File: config.mk
export PLATFORM = asap7
export DESIGN_NAME = load_store_unit
export DESIGN_NICKNAME = d
export VERILOG_FILES = /design/src/rtl/load_store_pkg.sv /design/src/rtl/load_store32.sv /design/src/rtl/load_store_unit.sv
export SDC_FILE = /design/constraint.sdc
export NUM_CORES = 1
export LEC_CHECK = 0
export BUFFER_PORTS_ARGS = -buffer_cell BUFx4_ASAP7_75t_R
export CAP_MARGIN = 10
export CORE_MARGIN = 2
export CORE_UTILIZATION = 28
export CORNER = BC
export CTS_CLUSTER_DIAMETER = 15
export DETAILED_ROUTE_END_ITERATION = 8
export SETUP_SLACK_MARGIN = 20.0
export SLEW_MARGIN = 20
export SYNTH_ARGS = -nofsm -noshare
export SYNTH_HDL_FRONTEND = slang
export SYNTH_SLANG_ARGS = --single-unit
export TNS_END_PERCENT = 1
File: constraint.sdc
# times in ps, capacitances in fF
create_clock -name clock -period 504 [get_ports clock]
set_clock_uncertainty 5 [all_clocks]
set_input_delay 75.6 -clock clock [delete_from_list [all_inputs] [get_ports clock]]
set_output_delay 75.6 -clock clock [all_outputs]
set_load 3 [all_outputs]
File: src/rtl/load_store_pkg.sv
// Shared encodings for the load/store stage: RISC-V funct3 codes, FSM states
// and the access-fault rule.
package load_store_pkg;

    localparam logic [2:0] LS_B = 3'b000;
    localparam logic [2:0] LS_H = 3'b001;
    localparam logic [2:0] LS_W = 3'b010;
    localparam int LS_UNSIGNED_BIT = 2;

    typedef enum logic [1:0] {
        IDLE,
        READ,
        WRITE,
        RESP
    } state_t;

    // Size comes from funct3[1:0]; the unsigned bit is only meaningful on b/h loads.
    function automatic logic misaligned(input logic [2:0] funct3,
                                        input logic [1:0] addr,
                                        input logic       store);
        logic bad;
        case (funct3[1:0])
            2'b00:   bad = 1'b0;
            2'b01:   bad = addr[0];
            2'b10:   bad = (addr != 2'b00) || funct3[LS_UNSIGNED_BIT];
            default: bad = 1'b1;
        endcase
        return bad || (store && funct3[LS_UNSIGNED_BIT]);
    endfunction

endpackage

File: src/rtl/load_store32.sv
// Combinational lane logic: extracts and extends sub-word loads from a RAM
// word and merges sub-word store data into the word for read-modify-write.
module load_store32
    import load_store_pkg::*;
(
    input  logic [1:0]  address,
    input  logic [2:0]  funct3,
    input  logic [31:0] ram_read_value,
    input  logic [31:0] store_value,
    output logic [31:0] load_value,
    output logic [31:0] ram_store_value
);

    logic [7:0]  byte_sel;
    logic [15:0] half_sel;
    logic [3:0]  lane_mask;
    logic [31:0] store_rep;

    assign byte_sel = ram_read_value[8*address +: 8];
    assign half_sel = address[1] ? ram_read_value[31:16] : ram_read_value[15:0];

    always_comb begin
        load_value = '0;
        case (funct3)
            LS_B:          load_value = {{24{byte_sel[7]}}, byte_sel};
            LS_B | 3'b100: load_value = {24'd0, byte_sel};
            LS_H:          load_value = {{16{half_sel[15]}}, half_sel};
            LS_H | 3'b100: load_value = {16'd0, half_sel};
            LS_W:          load_value = ram_read_value;
            default:       load_value = '0;
        endcase
    end

    always_comb begin
        case (funct3[1:0])
            2'b00:   lane_mask = 4'b0001 << address;
            2'b01:   lane_mask = address[1] ? 4'b1100 : 4'b0011;
            2'b10:   lane_mask = 4'b1111;
            default: lane_mask = 4'b0000;
        endcase
    end

    // Replicate the low bytes so any selected lane finds its data in place.
    assign store_rep = funct3[1] ? store_value :
                       funct3[0] ? {2{store_value[15:0]}} : {4{store_value[7:0]}};

    generate
        for (genvar gi = 0; gi < 4; gi++) begin : g_lane
            assign ram_store_value[8*gi +: 8] = lane_mask[gi] ? store_rep[8*gi +: 8]
                                                              : ram_read_value[8*gi +: 8];
        end
    endgenerate

endmodule

File: src/rtl/load_store_unit.sv
// Memory-access stage: one request at a time, alignment check, then read,
// read-modify-write or direct write of a word-addressed RAM port.
module load_store_unit
    import load_store_pkg::*;
#(
    parameter int ADDRESS_WIDTH = 32
) (
    input  logic                     clock,
    input  logic                     reset,
    input  logic                     req_valid,
    output logic                     req_ready,
    input  logic                     req_store,
    input  logic [2:0]               req_funct3,
    input  logic [ADDRESS_WIDTH-1:0] req_address,
    input  logic [31:0]              req_store_value,
    output logic                     resp_valid,
    input  logic                     resp_ready,
    output logic                     resp_efault,
    output logic [31:0]              resp_load_value,
    output logic [ADDRESS_WIDTH-3:0] ram_address,
    output logic                     ram_read_enable,
    output logic                     ram_write_enable,
    output logic [31:0]              ram_write_value,
    input  logic [31:0]              ram_read_value,
    input  logic                     ram_ack
);

    state_t      state;
    logic        store_reg;
    logic [2:0]  funct3_reg;
    logic [1:0]  offset_reg;
    logic [31:0] store_value_reg;
    logic [31:0] word_reg;

    logic        fault;
    logic [31:0] word_in;
    logic [31:0] load_value;
    logic [31:0] ram_store_value;

    assign fault     = misaligned(req_funct3, req_address[1:0], req_store);
    assign req_ready = (state == IDLE);

    // During READ the lane logic sees the live RAM data so the result can be
    // registered on the ack edge itself; afterwards it sees the captured word.
    assign word_in = (state == READ) ? ram_read_value : word_reg;

    load_store32 u_lanes (
        .address         (offset_reg),
        .funct3          (funct3_reg),
        .ram_read_value  (word_in),
        .store_value     (store_value_reg),
        .load_value      (load_value),
        .ram_store_value (ram_store_value)
    );

    always_ff @(posedge clock or posedge reset) begin
        if (reset) begin
            state            <= IDLE;
            store_reg        <= 1'b0;
            funct3_reg       <= '0;
            offset_reg       <= '0;
            store_value_reg  <= '0;
            word_reg         <= '0;
            resp_valid       <= 1'b0;
            resp_efault      <= 1'b0;
            resp_load_value  <= '0;
            ram_address      <= '0;
            ram_read_enable  <= 1'b0;
            ram_write_enable <= 1'b0;
            ram_write_value  <= '0;
        end else begin
            case (state)
                IDLE: begin
                    if (req_valid) begin
                        store_reg       <= req_store;
                        funct3_reg      <= req_funct3;
                        offset_reg      <= req_address[1:0];
                        store_value_reg <= req_store_value;
                        ram_address     <= req_address[ADDRESS_WIDTH-1:2];
                        if (fault) begin
                            state           <= RESP;
                            resp_valid      <= 1'b1;
                            resp_efault     <= 1'b1;
                            resp_load_value <= '0;
                        end else if (req_store && req_funct3 == LS_W) begin
                            state            <= WRITE;
                            ram_write_enable <= 1'b1;
                            ram_write_value  <= req_store_value;
                        end else begin
                            state           <= READ;
                            ram_read_enable <= 1'b1;
                        end
                    end
                end
                READ: begin
                    if (ram_ack) begin
                        word_reg        <= ram_read_value;
                        ram_read_enable <= 1'b0;
                        if (store_reg) begin
                            state            <= WRITE;
                            ram_write_enable <= 1'b1;
                            ram_write_value  <= ram_store_value;
                        end else begin
                            state           <= RESP;
                            resp_valid      <= 1'b1;
                            resp_efault     <= 1'b0;
                            resp_load_value <= load_value;
                        end
                    end
                end
                WRITE: begin
                    if (ram_ack) begin
                        ram_write_enable <= 1'b0;
                        state            <= RESP;
                        resp_valid       <= 1'b1;
                        resp_efault      <= 1'b0;
                        resp_load_value  <= '0;
                    end
                end
                RESP: begin
                    if (resp_ready) begin
                        state           <= IDLE;
                        resp_valid      <= 1'b0;
                        resp_efault     <= 1'b0;
                        resp_load_value <= '0;
                    end
                end
                default: state <= IDLE;
            endcase
        end
    end

endmodule

# After elaboration in Yosys (flattened, before gate mapping)
# Index checks and enable logic that the tools add are counted.
op_classes:
  add_sub_neg: 0
  n_mul: 0
  div: 0
  n_lt_le_gt_ge: 0
  n_eq_ne: 22
  shifts: 2
  mux: 54
  n_bitwise: 0
  n_reduce_logical: 18
ops:
  columns: ["op", "n"]
  rows:
  - ["32-bit 2-to-1 mux", 14]
  - ["32-bit case mux with 5 select lines", 1]
  - ["32-bit case mux with 4 select lines", 1]
  - ["32-bit case mux with 2 select lines", 1]
  - ["8-bit 2-to-1 mux", 4]
  - ["32-bit by 6-bit indexed part select with 8-bit output", 1]
  - ["1-bit 2-to-1 mux", 18]
  - ["16-bit 2-to-1 mux", 1]
  - ["2-bit inequality test (second input constant)", 8]
  - ["2-bit 2-to-1 mux", 6]
  - ["4-bit case mux with 3 select lines", 1]
  - ["6-bit AND reduction", 2]
  - ["2-bit equality test (second input constant)", 4]
  - ["1-bit case mux with 4 select lines", 2]
  - ["2-bit case mux with 4 select lines", 1]
  - ["7-bit AND reduction", 1]
  - ["2-bit by 1-bit equality test with 1-bit output (second input constant)", 3]
  - ["3-bit by 2-bit equality test with 1-bit output (second input constant)", 2]
  - ["3-bit equality test (second input constant)", 2]
  - ["2-bit logical NOT", 3]
  - ["1-bit case mux with 3 select lines", 2]
  - ["5-bit AND reduction", 1]
  - ["4-bit 2-to-1 mux", 1]
  - ["2-bit by 1-bit inequality test with 1-bit output (second input constant)", 2]
  - ["10 further kinds", 14]
totals:
  regBits: 170
  latchBits: 0
  mem_bits_rw: 0
  rom_bits: 0
  output_inout_bits: 99
  n_memories: 0

# Longest topological paths before layout
# Gate-level depths: netlist of run 1.
logic_depth:
  ltp_word: 7
  ltp_mapped: 10
  mapped_depth_nobuf: 6

# Cells and area by module
# A second synthesis of run 1 with hierarchy kept.
unflattened:
  cells_unflattened: 1092
  area_unflattened_um2: 144.459
modules_own_cells:
  columns: ["module", "n_inst", "cells_per_inst", "area_per_inst_um2"]
  rows:
  - ["load_store_unit", 1, 841, 120.547]
  - ["load_store32", 1, 251, 23.911]

# Worst setup path after synthesis of run 1
# Ideal clock, no wire load.
synth_timing:
  kind: "input -> register"
  start: "input req_valid"
  end: "register ram_write_value[24]"
  arrival_ps: 222.6
  required_ps: 484.3
  path_slack_ps: 261.7
  cell_stages: 8
  path_cell_list: "BUFx2 -> NAND2x1 -> AO32x1 -> AO21x1 -> BUFx3 -> BUFx2 -> NAND2x1 -> OA21x2"
synth_via:
  elab_chain_len: 2
synth_lines:
  columns: ["element", "line", "text"]
  rows:
  - ["start: declaration", "load_store_unit.sv:10", "input logic req_valid,"]
  - ["2-bit inequality test (no source line)", null, null]
  - ["6-bit AND reduction (no source line)", null, null]
  - ["end signal: assignment", "load_store_unit.sv:88", "ram_write_value <= req_store_value;"]
  - ["end signal: assignment", "load_store_unit.sv:102", "ram_write_value <= ram_store_value;"]
  - ["end: declaration", "load_store_unit.sv:23", "output logic [31:0] ram_write_value,"]
# Every way passes these cells.
# A chain may end at the register's enable or synchronous reset.

# Worst setup path after layout of run 1
layout_timing:
  start: "register state[0]"
  end: "output req_ready"
layout_via:
  elab_chain_len: 1
layout_lines:
  columns: ["element", "line", "text"]
  rows:
  - ["start: declaration", "load_store_unit.sv:28", "state_t state;"]
  - ["start signal: assignment", "load_store_unit.sv:58", "state <= IDLE;"]
  - ["start signal: assignment", "load_store_unit.sv:81", "state <= RESP;"]
  - ["start signal: assignment", "load_store_unit.sv:86", "state <= WRITE;"]
  - ["2-bit logical NOT", "load_store_unit.sv:41", "assign req_ready = (state == IDLE);"]
  - ["end: declaration", "load_store_unit.sv:11", "output logic req_ready,"]
# Every way passes these cells.

==> results of run 1 <==
==> per-layer routing <==
layer  global-route usage  vias up  wire length [um]
M1                      -     3847                 -
M2                  0.164     6291              1610
M3                  0.123      817              1810
M4                 0.0398      134               554
M5                 0.0278        0               216
M6                      0        0                 0
M7                      0        -                 0
==> power breakdown <==
group | internal (mW) | switching, mW
combinational | 0.901 | 0.931
clock | 0.369 | 0.236
sequential | 0.824 | 0.188
total | 2.09 | 1.35
==> layout make-up <==
type,instances,share of cell area
tie,170,0.0429
tap,162,0.0272
multi-input combinational,600,0.358
inverter,128,0.0330
clock inverter,9,0.00513
clock buffer,23,0.0365
timing repair buffer,214,0.126
sequential,170,0.372
==> per-stage QoR <==
stage / util / area [um^2] / power, mW / hold WS [ps] / worst slack, ps
global placement: 0.343 / 166 / 2.84 / 33.8 / 181
detailed placement: 0.343 / 166 / 2.85 / 34.4 / 179
global route: 0.358 / 173 / 3.56 / 20.3 / 138
CTS: 0.358 / 173 / 3.46 / 20.7 / 153
finish: 0.358 / 173 / 3.45 / 25.2 / 149
floorplan: - / 146 / 2.47 / 32.2 / 104
==> synth_stat cells, types with 10 or more instances <==
cell and number:
INVx1 127, DFFASRHQNx1 170, AO21x1 93, AOI22x1 10
AO22x1 10, OA211x2 35, OAI21x1 10, NOR2x1 28
NAND2x1 107, AND3x1 12, BUFx2 69, AO221x1 19
AND2x2 20, AOI21x1 12, OA21x2 139, AO32x1 22
OAI22x1 14, OR3x1 39
==> worst min-delay path by stage <==
| stage | startpoint | slack (ps) | end |
|---|---|---|---|
| detailed placement | ram_write_value[15]$_DFFE_PP0P_ | 34 | ram_write_value[15]$_DFFE_PP0P_ |
| floorplan | ram_write_value[15]$_DFFE_PP0P_ | 32 | ram_write_value[15]$_DFFE_PP0P_ |
| global route | ram_ack | 20 | ram_read_enable$_DFFE_PP0P_ |
| global placement | ram_write_value[15]$_DFFE_PP0P_ | 34 | ram_write_value[15]$_DFFE_PP0P_ |
| CTS | ram_ack | 21 | ram_read_enable$_DFFE_PP0P_ |
| finish | ram_ack | 25 | ram_read_enable$_DFFE_PP0P_ |
==> cells by family after synthesis <==
logic type             share of synthesized area
AOI/OAI and AO/OA                          0.306
and+or+nand+nor                            0.141
buffers and inverters                     0.0872
DFF                                        0.465
other                                   0.000316
==> impl_metrics.yaml, run 1 <==
setup_path:
  timing.rr.start: "state[1]$_DFFE_PP0P_"
  path_delay_family: "buffers and inverters"
  crit_start: "state[0]$_DFFE_PP0P_"
  reg2reg_slack_ps: 152
  cp.depth: 4
  path_common_cell: "BUFx3"
  crit_arrival_ps: 275
  start_kind: "flip-flop"
  cp-endpoint: "req_ready"
  worst_setup_path_end_kind: "output pin"
  crit_type: "reg2out"
  critPathMaxFanout: 47
  crit_required_ps: 423
  path_buf_inv: 3
  slowest_delay_ps: 44
  rr_worst_depth: 5
  crit_chain: "BUFx3 > AND2x2 > BUFx3 > BUFx4"
  timing.rr.end: "resp_load_value[26]$_DFFE_PP0P_"
  cp_slowest_cell: "BUFx3"
sta:
  setup_tns_ps: 0
  slew_violations: 0
  final-setup-viol-count: 0
  max_freq_mhz: 2820
  rsz0062_at_grt: "false"
  period_share: 0.705
  relSlewSlack: 0.374
  tightest_slew_ps: 200
  period_needed_ps: 355
  hold_violations: 0
pwr:
  p_leak_nw: 87.8
  power_density_nw_per_um2: 19900
  ir_drop_uv: 4710
clocking:
  postCtsHoldBufs: 0
  cts_made_buffers: 17
  ctsRootBufferMaster: "BUFx8"
  clkSinkCount: 170
  clock_latency_ps: 63
  path_clk_slew_ps: 11
  postCtsSetupRepairBufs: 0
  cts_resized: 0
  htree_levels: 4
  clk_path_buf_depth: 2
  tritoncts: "done"
floorplanning:
  ios: 204
  die_y_um: 26.2
  die_area_um2: 689
  rows: 81
  coreArea_um2: 484
  start_util: 0.286
  die_w_um: 26.2
synth:
  ys_ff_latch: 170
  synth_ff_type: "DFFASRHQNx1"
  synth_area_um2: 138
  avgSynthCellArea_um2: 0.142
  postSynthCellCount: 977
  netlist.area_leader.share: 0.465
  async_reset_ff_frac: 1.00
  synthDistinctLibCells: 35
  yosysSeqAreaShare: 0.465
  synth_top_cell_by_area: "DFFASRHQNx1"
  synth_area_leaders: "DFFASRHQNx1 47%, OA21x2 10%, NAND2x1 6.8%, AO21x1 5.9%, INVx1 4.0%"
  yosys_warnings: 1
min_path:
  hold_class: "in2reg"
  hold_depth: 2
status:
  status: "finished clean"
drt:
  final_antenna_net_count: 0
  post-route-drc-count: 0
  drtPass1Iterations: 4
  routedWlPerCell_um: 2.84
  via_per_inst: 7.51
  wl_um: 4190
  num_vias: 11100
  first_iter_violations: 328
final_layout:
  multi_input_area_um2: 62.0
  areaGrowthSynthToFinish_pct: 25.2
  final_common_cell: "BUFx4"
  n_antenna_cell: 0
  stdcell_count: 1476
  num-nets-final: 1406
  nFillCells: 2343
  final_cell_mix: "203 x BUFx4, 170 x DFFASRHQNx1, 170 x TIEHIx1"
  drive_gt1_frac: 0.348
  seq_area_um2: 64.4
global_route:
  track_usage: 0.0713
  grt_overflow_total: 0
  grt_first_pass_wirelength_um: 6040
  grt_pass1_vias: 9421
  grt_start_max_net_pins: 95
flow_run:
  maxCapViolCount: 0
placement:
  dpl.cell_count: 1444
  portBuffers: 203
  place.gp.congestion: 0.555
  detailed_place_hpwl_um: 3140
Power figures use the tool's default switching activity.
==> run 2: changes to the inputs <==
- clock period: 504 -> 290 ps (I/O delays scaled with it)
==> run 2 against run 1 <==
Compared with the run above: critical path depth rose by 3; first-iteration DRC count down 7.0%; utilization increased by 2.0 points; die area unchanged.
==> impl_metrics.yaml, run 2 (same netlist as run 1, synthesis figures left out) <==
sta:
  period_share: 0.914
  max_freq_mhz: 3770
  layout_setup_ws_ps: 25.1
  timing.hold.ws_ps: 4.62
  setup_tns_ps: 0
  slew_violations: 0
  relSlewSlack: 0.481
  final-setup-viol-count: 0
  period_needed_ps: 265
  tightest_slew_ps: 166
  hold_violations: 0
  rsz0062_at_grt: "false"
final_layout:
  final_cell_mix: "202 x BUFx4, 170 x DFFASRHQNx1, 170 x TIEHIx1"
  drive_gt1_frac: 0.405
  areaGrowthSynthToFinish_pct: 32.2
  num-nets-final: 1532
  n_antenna_cell: 0
  final_area_um2: 183
  final_common_cell: "BUFx4"
  utilization: 0.378
clocking:
  clk_path_buf_depth: 2
  ctsRootBufferMaster: "BUFx8"
  htree_levels: 4
  cts_made_buffers: 17
  clock_latency_ps: 66
  tritoncts: "done"
  clkSinkCount: 170
  path_clk_slew_ps: 11
floorplanning:
  rows: 81
  ios: 204
  coreArea_um2: 484
  die_y_um: 26.2
  die_area_um2: 689
  die_w_um: 26.2
  start_util: 0.286
setup_path:
  path_buf_inv: 2
  crit_arrival_ps: 315
  worst_setup_path_end_kind: "flip-flop"
  path_delay_family: "compound AO/OA/AOI/OAI gates"
  path_common_cell: "AO221x1"
  slowest_delay_ps: 50
  crit_type: "reg2reg"
  timing.rr.start: "state[0]$_DFFE_PP0P_"
  start_kind: "flip-flop"
  crit_start: "state[0]$_DFFE_PP0P_"
  critPathMaxFanout: 31
  timing.rr.end: "resp_load_value[29]$_DFFE_PP0P_"
  reg2reg_slack_ps: 25
  crit_required_ps: 340
  cp_slowest_cell: "AO32x1"
  crit_chain: "BUFx3 > BUFx6f > OR3x1 > AO33x2 > AO221x1 > AO32x1 > AO221x1"
  rr_worst_depth: 7
drt:
  routedWlPerCell_um: 2.65
  final_antenna_net_count: 0
  post-route-drc-count: 0
  first_iter_violations: 305
  num_vias: 11500
  wl_um: 4250
  drtPass1Iterations: 4
  via_per_inst: 7.18
status:
  status: "finished clean"
placement:
  portBuffers: 203
  place.gp.congestion: 0.567
  post-place-ws_ps: 34.3
  post_dp_cell_area_um2: 168
  detailed_place_hpwl_um: 3190
pwr:
  p_leak_nw: 94.1
  ir_drop_uv: 7230
  power_density_nw_per_um2: 33100
min_path:
  hold_path_startpoint: "req_store_value[20]"
  hold_class: "in2reg"
  hold_end: "store_value_reg[20]$_DFFE_PP0P_"
  hold_depth: 3
global_route:
  grt_first_pass_wirelength_um: 6230
  grt_overflow_total: 0
  grt_pass1_vias: 10200
  grt_start_max_net_pins: 95
  track_usage: 0.0729
flow_run:
  maxCapViolCount: 0
## run 2: report_power, final
group | switching (mW) | internal (mW) | leakage [nW] | total, mW
Sequential | 0.299 | 1.43 | 20.1 | 1.73
Combinational | 1.68 | 1.63 | 67.4 | 3.31
Clock | 0.410 | 0.605 | 6.64 | 1.02
Total | 2.39 | 3.67 | 94.1 | 6.05
## run 2: final cells by class
cell class	instances	area [um^2]
clock inverters	11	1.04
repair buffers	340	31.7
fillers	2293	301
clock buffers	21	5.86
well taps	162	4.72
inverters	128	5.74
flip-flops and latches	170	64.4
multi-input cells	600	62.1
tie cells	170	7.44
## run 2: stage by stage
stage | instances | total power [mW]
2_1_floorplan | 1146 | 4.28
5_1_grt | 1602 | 6.25
4_1_cts | 1593 | 6.06
3_5_place_dp | 1460 | 4.99
6_report | 1602 | 6.05
3_3_place_gp | 1460 | 4.98
## run 2: how the worst max path moves through the flow
| stage | endpoint | slack, ps | cells past startpoint |
|---|---|---|---|
| floorplan | resp_load_value[25]$_DFFE_PP0P_ | 58 | 8 |
| global placement | resp_load_value[25]$_DFFE_PP0P_ | 37 | 6 |
| detailed placement | resp_load_value[25]$_DFFE_PP0P_ | 34 | 6 |
| CTS | req_ready | 26 | 4 |
| global route | resp_load_value[29]$_DFFE_PP0P_ | 19 | 7 |
| finish | resp_load_value[29]$_DFFE_PP0P_ | 25 | 7 |
## run 2: repair_timing
item	4_1_cts	5_1_grt
setup endpoints to repair	1	1
gates resized for setup	2	2
endpoints found under the hold margin	127	11
setup buffers	1	1
hold buffers	100	8
## run 2: tightest hold or removal path: cells and delay by family
kind	cells	cell delay (ps)
AOI/OAI and AO/OA	1	16
buffers and inverters	2	28
## run 2: routing by layer
metal  GRT usage  wire length [um]
M5        0.0217               156
M4        0.0423               565
M6             0                 0
M7             0                 0
M2         0.163              1610
M3         0.133              1910
==> run 3: changes to the inputs <==
--- a/config.mk
+++ b/config.mk
@@ -12,4 +12,5 @@
 export CORNER = BC
 export CTS_CLUSTER_DIAMETER = 15
+export CTS_CLUSTER_SIZE = 28
 export DETAILED_ROUTE_END_ITERATION = 8
 export SETUP_SLACK_MARGIN = 20.0
==> constraint.sdc (replaced) <==
# times in ps, capacitances in fF
create_clock -name clock -period 290 [get_ports clock]
set_clock_uncertainty 5 [all_clocks]
set_input_delay 0 -clock clock [delete_from_list [all_inputs] [get_ports clock]]
set_output_delay 0 -clock clock [all_outputs]
set_load 3 [all_outputs]
==> run 3 against run 2 <==
Compared with the run above: utilization rose by 5.7 points; first-iteration DRC count is 17% higher; clock power barely moved; die area unchanged; critical path depth unchanged; global-route usage grew 0.41 points; count of clock-buffer cells in the layout shrank 1; combinational power grew 12%; critical path type unchanged.
==> impl_metrics.yaml, run 3 (same netlist as run 1, synthesis figures left out) <==
setup_path:
  worst_setup_path_end_kind: "flip-flop"
  critPathMaxFanout: 94
  cp_slowest_cell: "DFFASRHQNx1"
  path_common_cell: "BUFx6f"
  reg2reg_slack_ps: 14
  crit_chain: "BUFx6f > AND2x2 > NAND2x2 > BUFx6f > NAND2x1 > OA21x2 > BUFx2"
  crit_arrival_ps: 317
  timing.rr.start: "state[1]$_DFFE_PP0P_"
  rr_worst_depth: 7
  slowest_delay_ps: 48
  crit_start: "state[1]$_DFFE_PP0P_"
  path_buf_inv: 3
  path_delay_family: "simple AND/OR/NAND/NOR gates"
  crit_type: "reg2reg"
  cp-endpoint: "store_value_reg[20]$_DFFE_PP0P_"
  cp.depth: 7
  timing.rr.end: "store_value_reg[20]$_DFFE_PP0P_"
  crit_required_ps: 331
  start_kind: "flip-flop"
global_route:
  track_usage: 0.0770
  grt_pass1_vias: 11100
  grt_overflow_total: 0
  grt_start_max_net_pins: 95
  grt_first_pass_wirelength_um: 6590
sta:
  setup_tns_ps: 0
  period_needed_ps: 276
  tightest_slew_ps: 229
  max_freq_mhz: 3630
  period_share: 0.951
  relSlewSlack: 0.284
  hold_violations: 0
  final-setup-viol-count: 0
  layout_setup_ws_ps: 14.3
  rsz0062_at_grt: "true"
  slew_violations: 0
floorplanning:
  rows: 81
  die_w_um: 26.2
  die_area_um2: 689
  ios: 204
  die_y_um: 26.2
  start_util: 0.286
  coreArea_um2: 484
clocking:
  htree_levels: 4
  clk_path_buf_depth: 2
  ctsRootBufferMaster: "BUFx8"
  cts_made_buffers: 17
  clock_latency_ps: 62
  tritoncts: "done"
  clkSinkCount: 170
  path_clk_slew_ps: 11
final_layout:
  drive_gt1_frac: 0.524
  final_common_cell: "BUFx2"
  n_antenna_cell: 0
  final_cell_mix: "469 x BUFx2, 203 x BUFx4, 170 x DFFASRHQNx1, 170 x TIEHIx1, 139 x OA21x2"
  num-nets-final: 1892
  areaGrowthSynthToFinish_pct: 51.9
  stdcell_count: 1962
  final_area_um2: 210
placement:
  portBuffers: 203
  post_dp_cell_area_um2: 168
  detailed_place_hpwl_um: 3170
  post-place-ws_ps: 23.4
  dpl.cell_count: 1459
  place.gp.congestion: 0.575
drt:
  routedWlPerCell_um: 2.42
  drtPass1Iterations: 4
  drt-m2-wl_um: 1690
  num_vias: 13300
  wl_m4_um: 645
  wl_um: 4750
  post-route-drc-count: 0
  via_per_inst: 6.76
  m3WireLength_um: 2250
  first_iter_violations: 358
  final_antenna_net_count: 0
pwr:
  power_density_nw_per_um2: 31000
  p_leak_nw: 111
  total_power_mw: 6.52
  ir_drop_uv: 8050
min_path:
  hold_class: "in2async"
status:
  status: "finished clean"
flow_run:
  maxCapViolCount: 0
## run 3: cell count changes in the layout (fill, tap and decap cells not counted), sizes merged
cell,change
BUF,+359
CKINVDC,+5
INV,-4
## run 3: worst min path at each step
stage	from	to	slack, ps	cells after the start
after floorplan	ram_ack	ram_read_enable$_DFFE_PP0P_	-10	1
after global placement	ram_ack	ram_read_enable$_DFFE_PP0P_	13	2
after detailed placement	reset	ram_write_value[20]$_DFFE_PP0P_	12	2
after CTS	ram_read_value[11]	word_reg[11]$_DFFE_PP0P_	-43	2
after global routing	req_valid	ram_address[12]$_DFFE_PP0P_	-0.2	4
final	reset	word_reg[18]$_DFFE_PP0P_	0.4	7
## run 3: repair_timing
item                       in CTS  in global routing
setup endpoints to repair       0                 39
hold buffers                  300                169
hold endpoints to repair      262                140
resized for setup               0                  3
setup buffers                   0                  2
## run 3: power breakdown
part	internal (mW)	total [mW]	switching, mW
Sequential	1.43	1.74	0.308
Combinational	1.94	3.72	1.79
Clock	0.614	1.05	0.436
## run 3: tightest hold or removal path: cells and delay by family
| kind | cells | cell delay, ps |
|---|---|---|
| buffers and inverters | 7 | 91 |
## run 3: cell type report
class,count,area [um^2]
clock buffers,20,5.89
clock inverters,12,2.27
fillers,2371,274
inverters,128,5.74
multi-input cells,600,62.0
flip-flops and latches,170,64.4
well taps,162,4.72
tie cells,170,7.44
repair buffers,700,57.9
## run 3: metal layers
| layer | track usage | part of all wire | vias up |
|---|---|---|---|
| M7 | 0 | 0 | - |
| M6 | 0 | 0 | 0 |
| M5 | 0.0227 | 0.034 | 2 |
| M4 | 0.0424 | 0.14 | 148 |
| M3 | 0.143 | 0.47 | 1014 |
| M2 | 0.172 | 0.36 | 7285 |
| M1 | - | - | 4819 |
## run 3: stage by stage
stage	hold WS [ps]	util
global route	-0.181	0.435
CTS	-43.1	0.409
floorplan	-9.54	-
detailed placement	12.3	0.346
finish	0.437	0.435
global placement	12.6	0.346
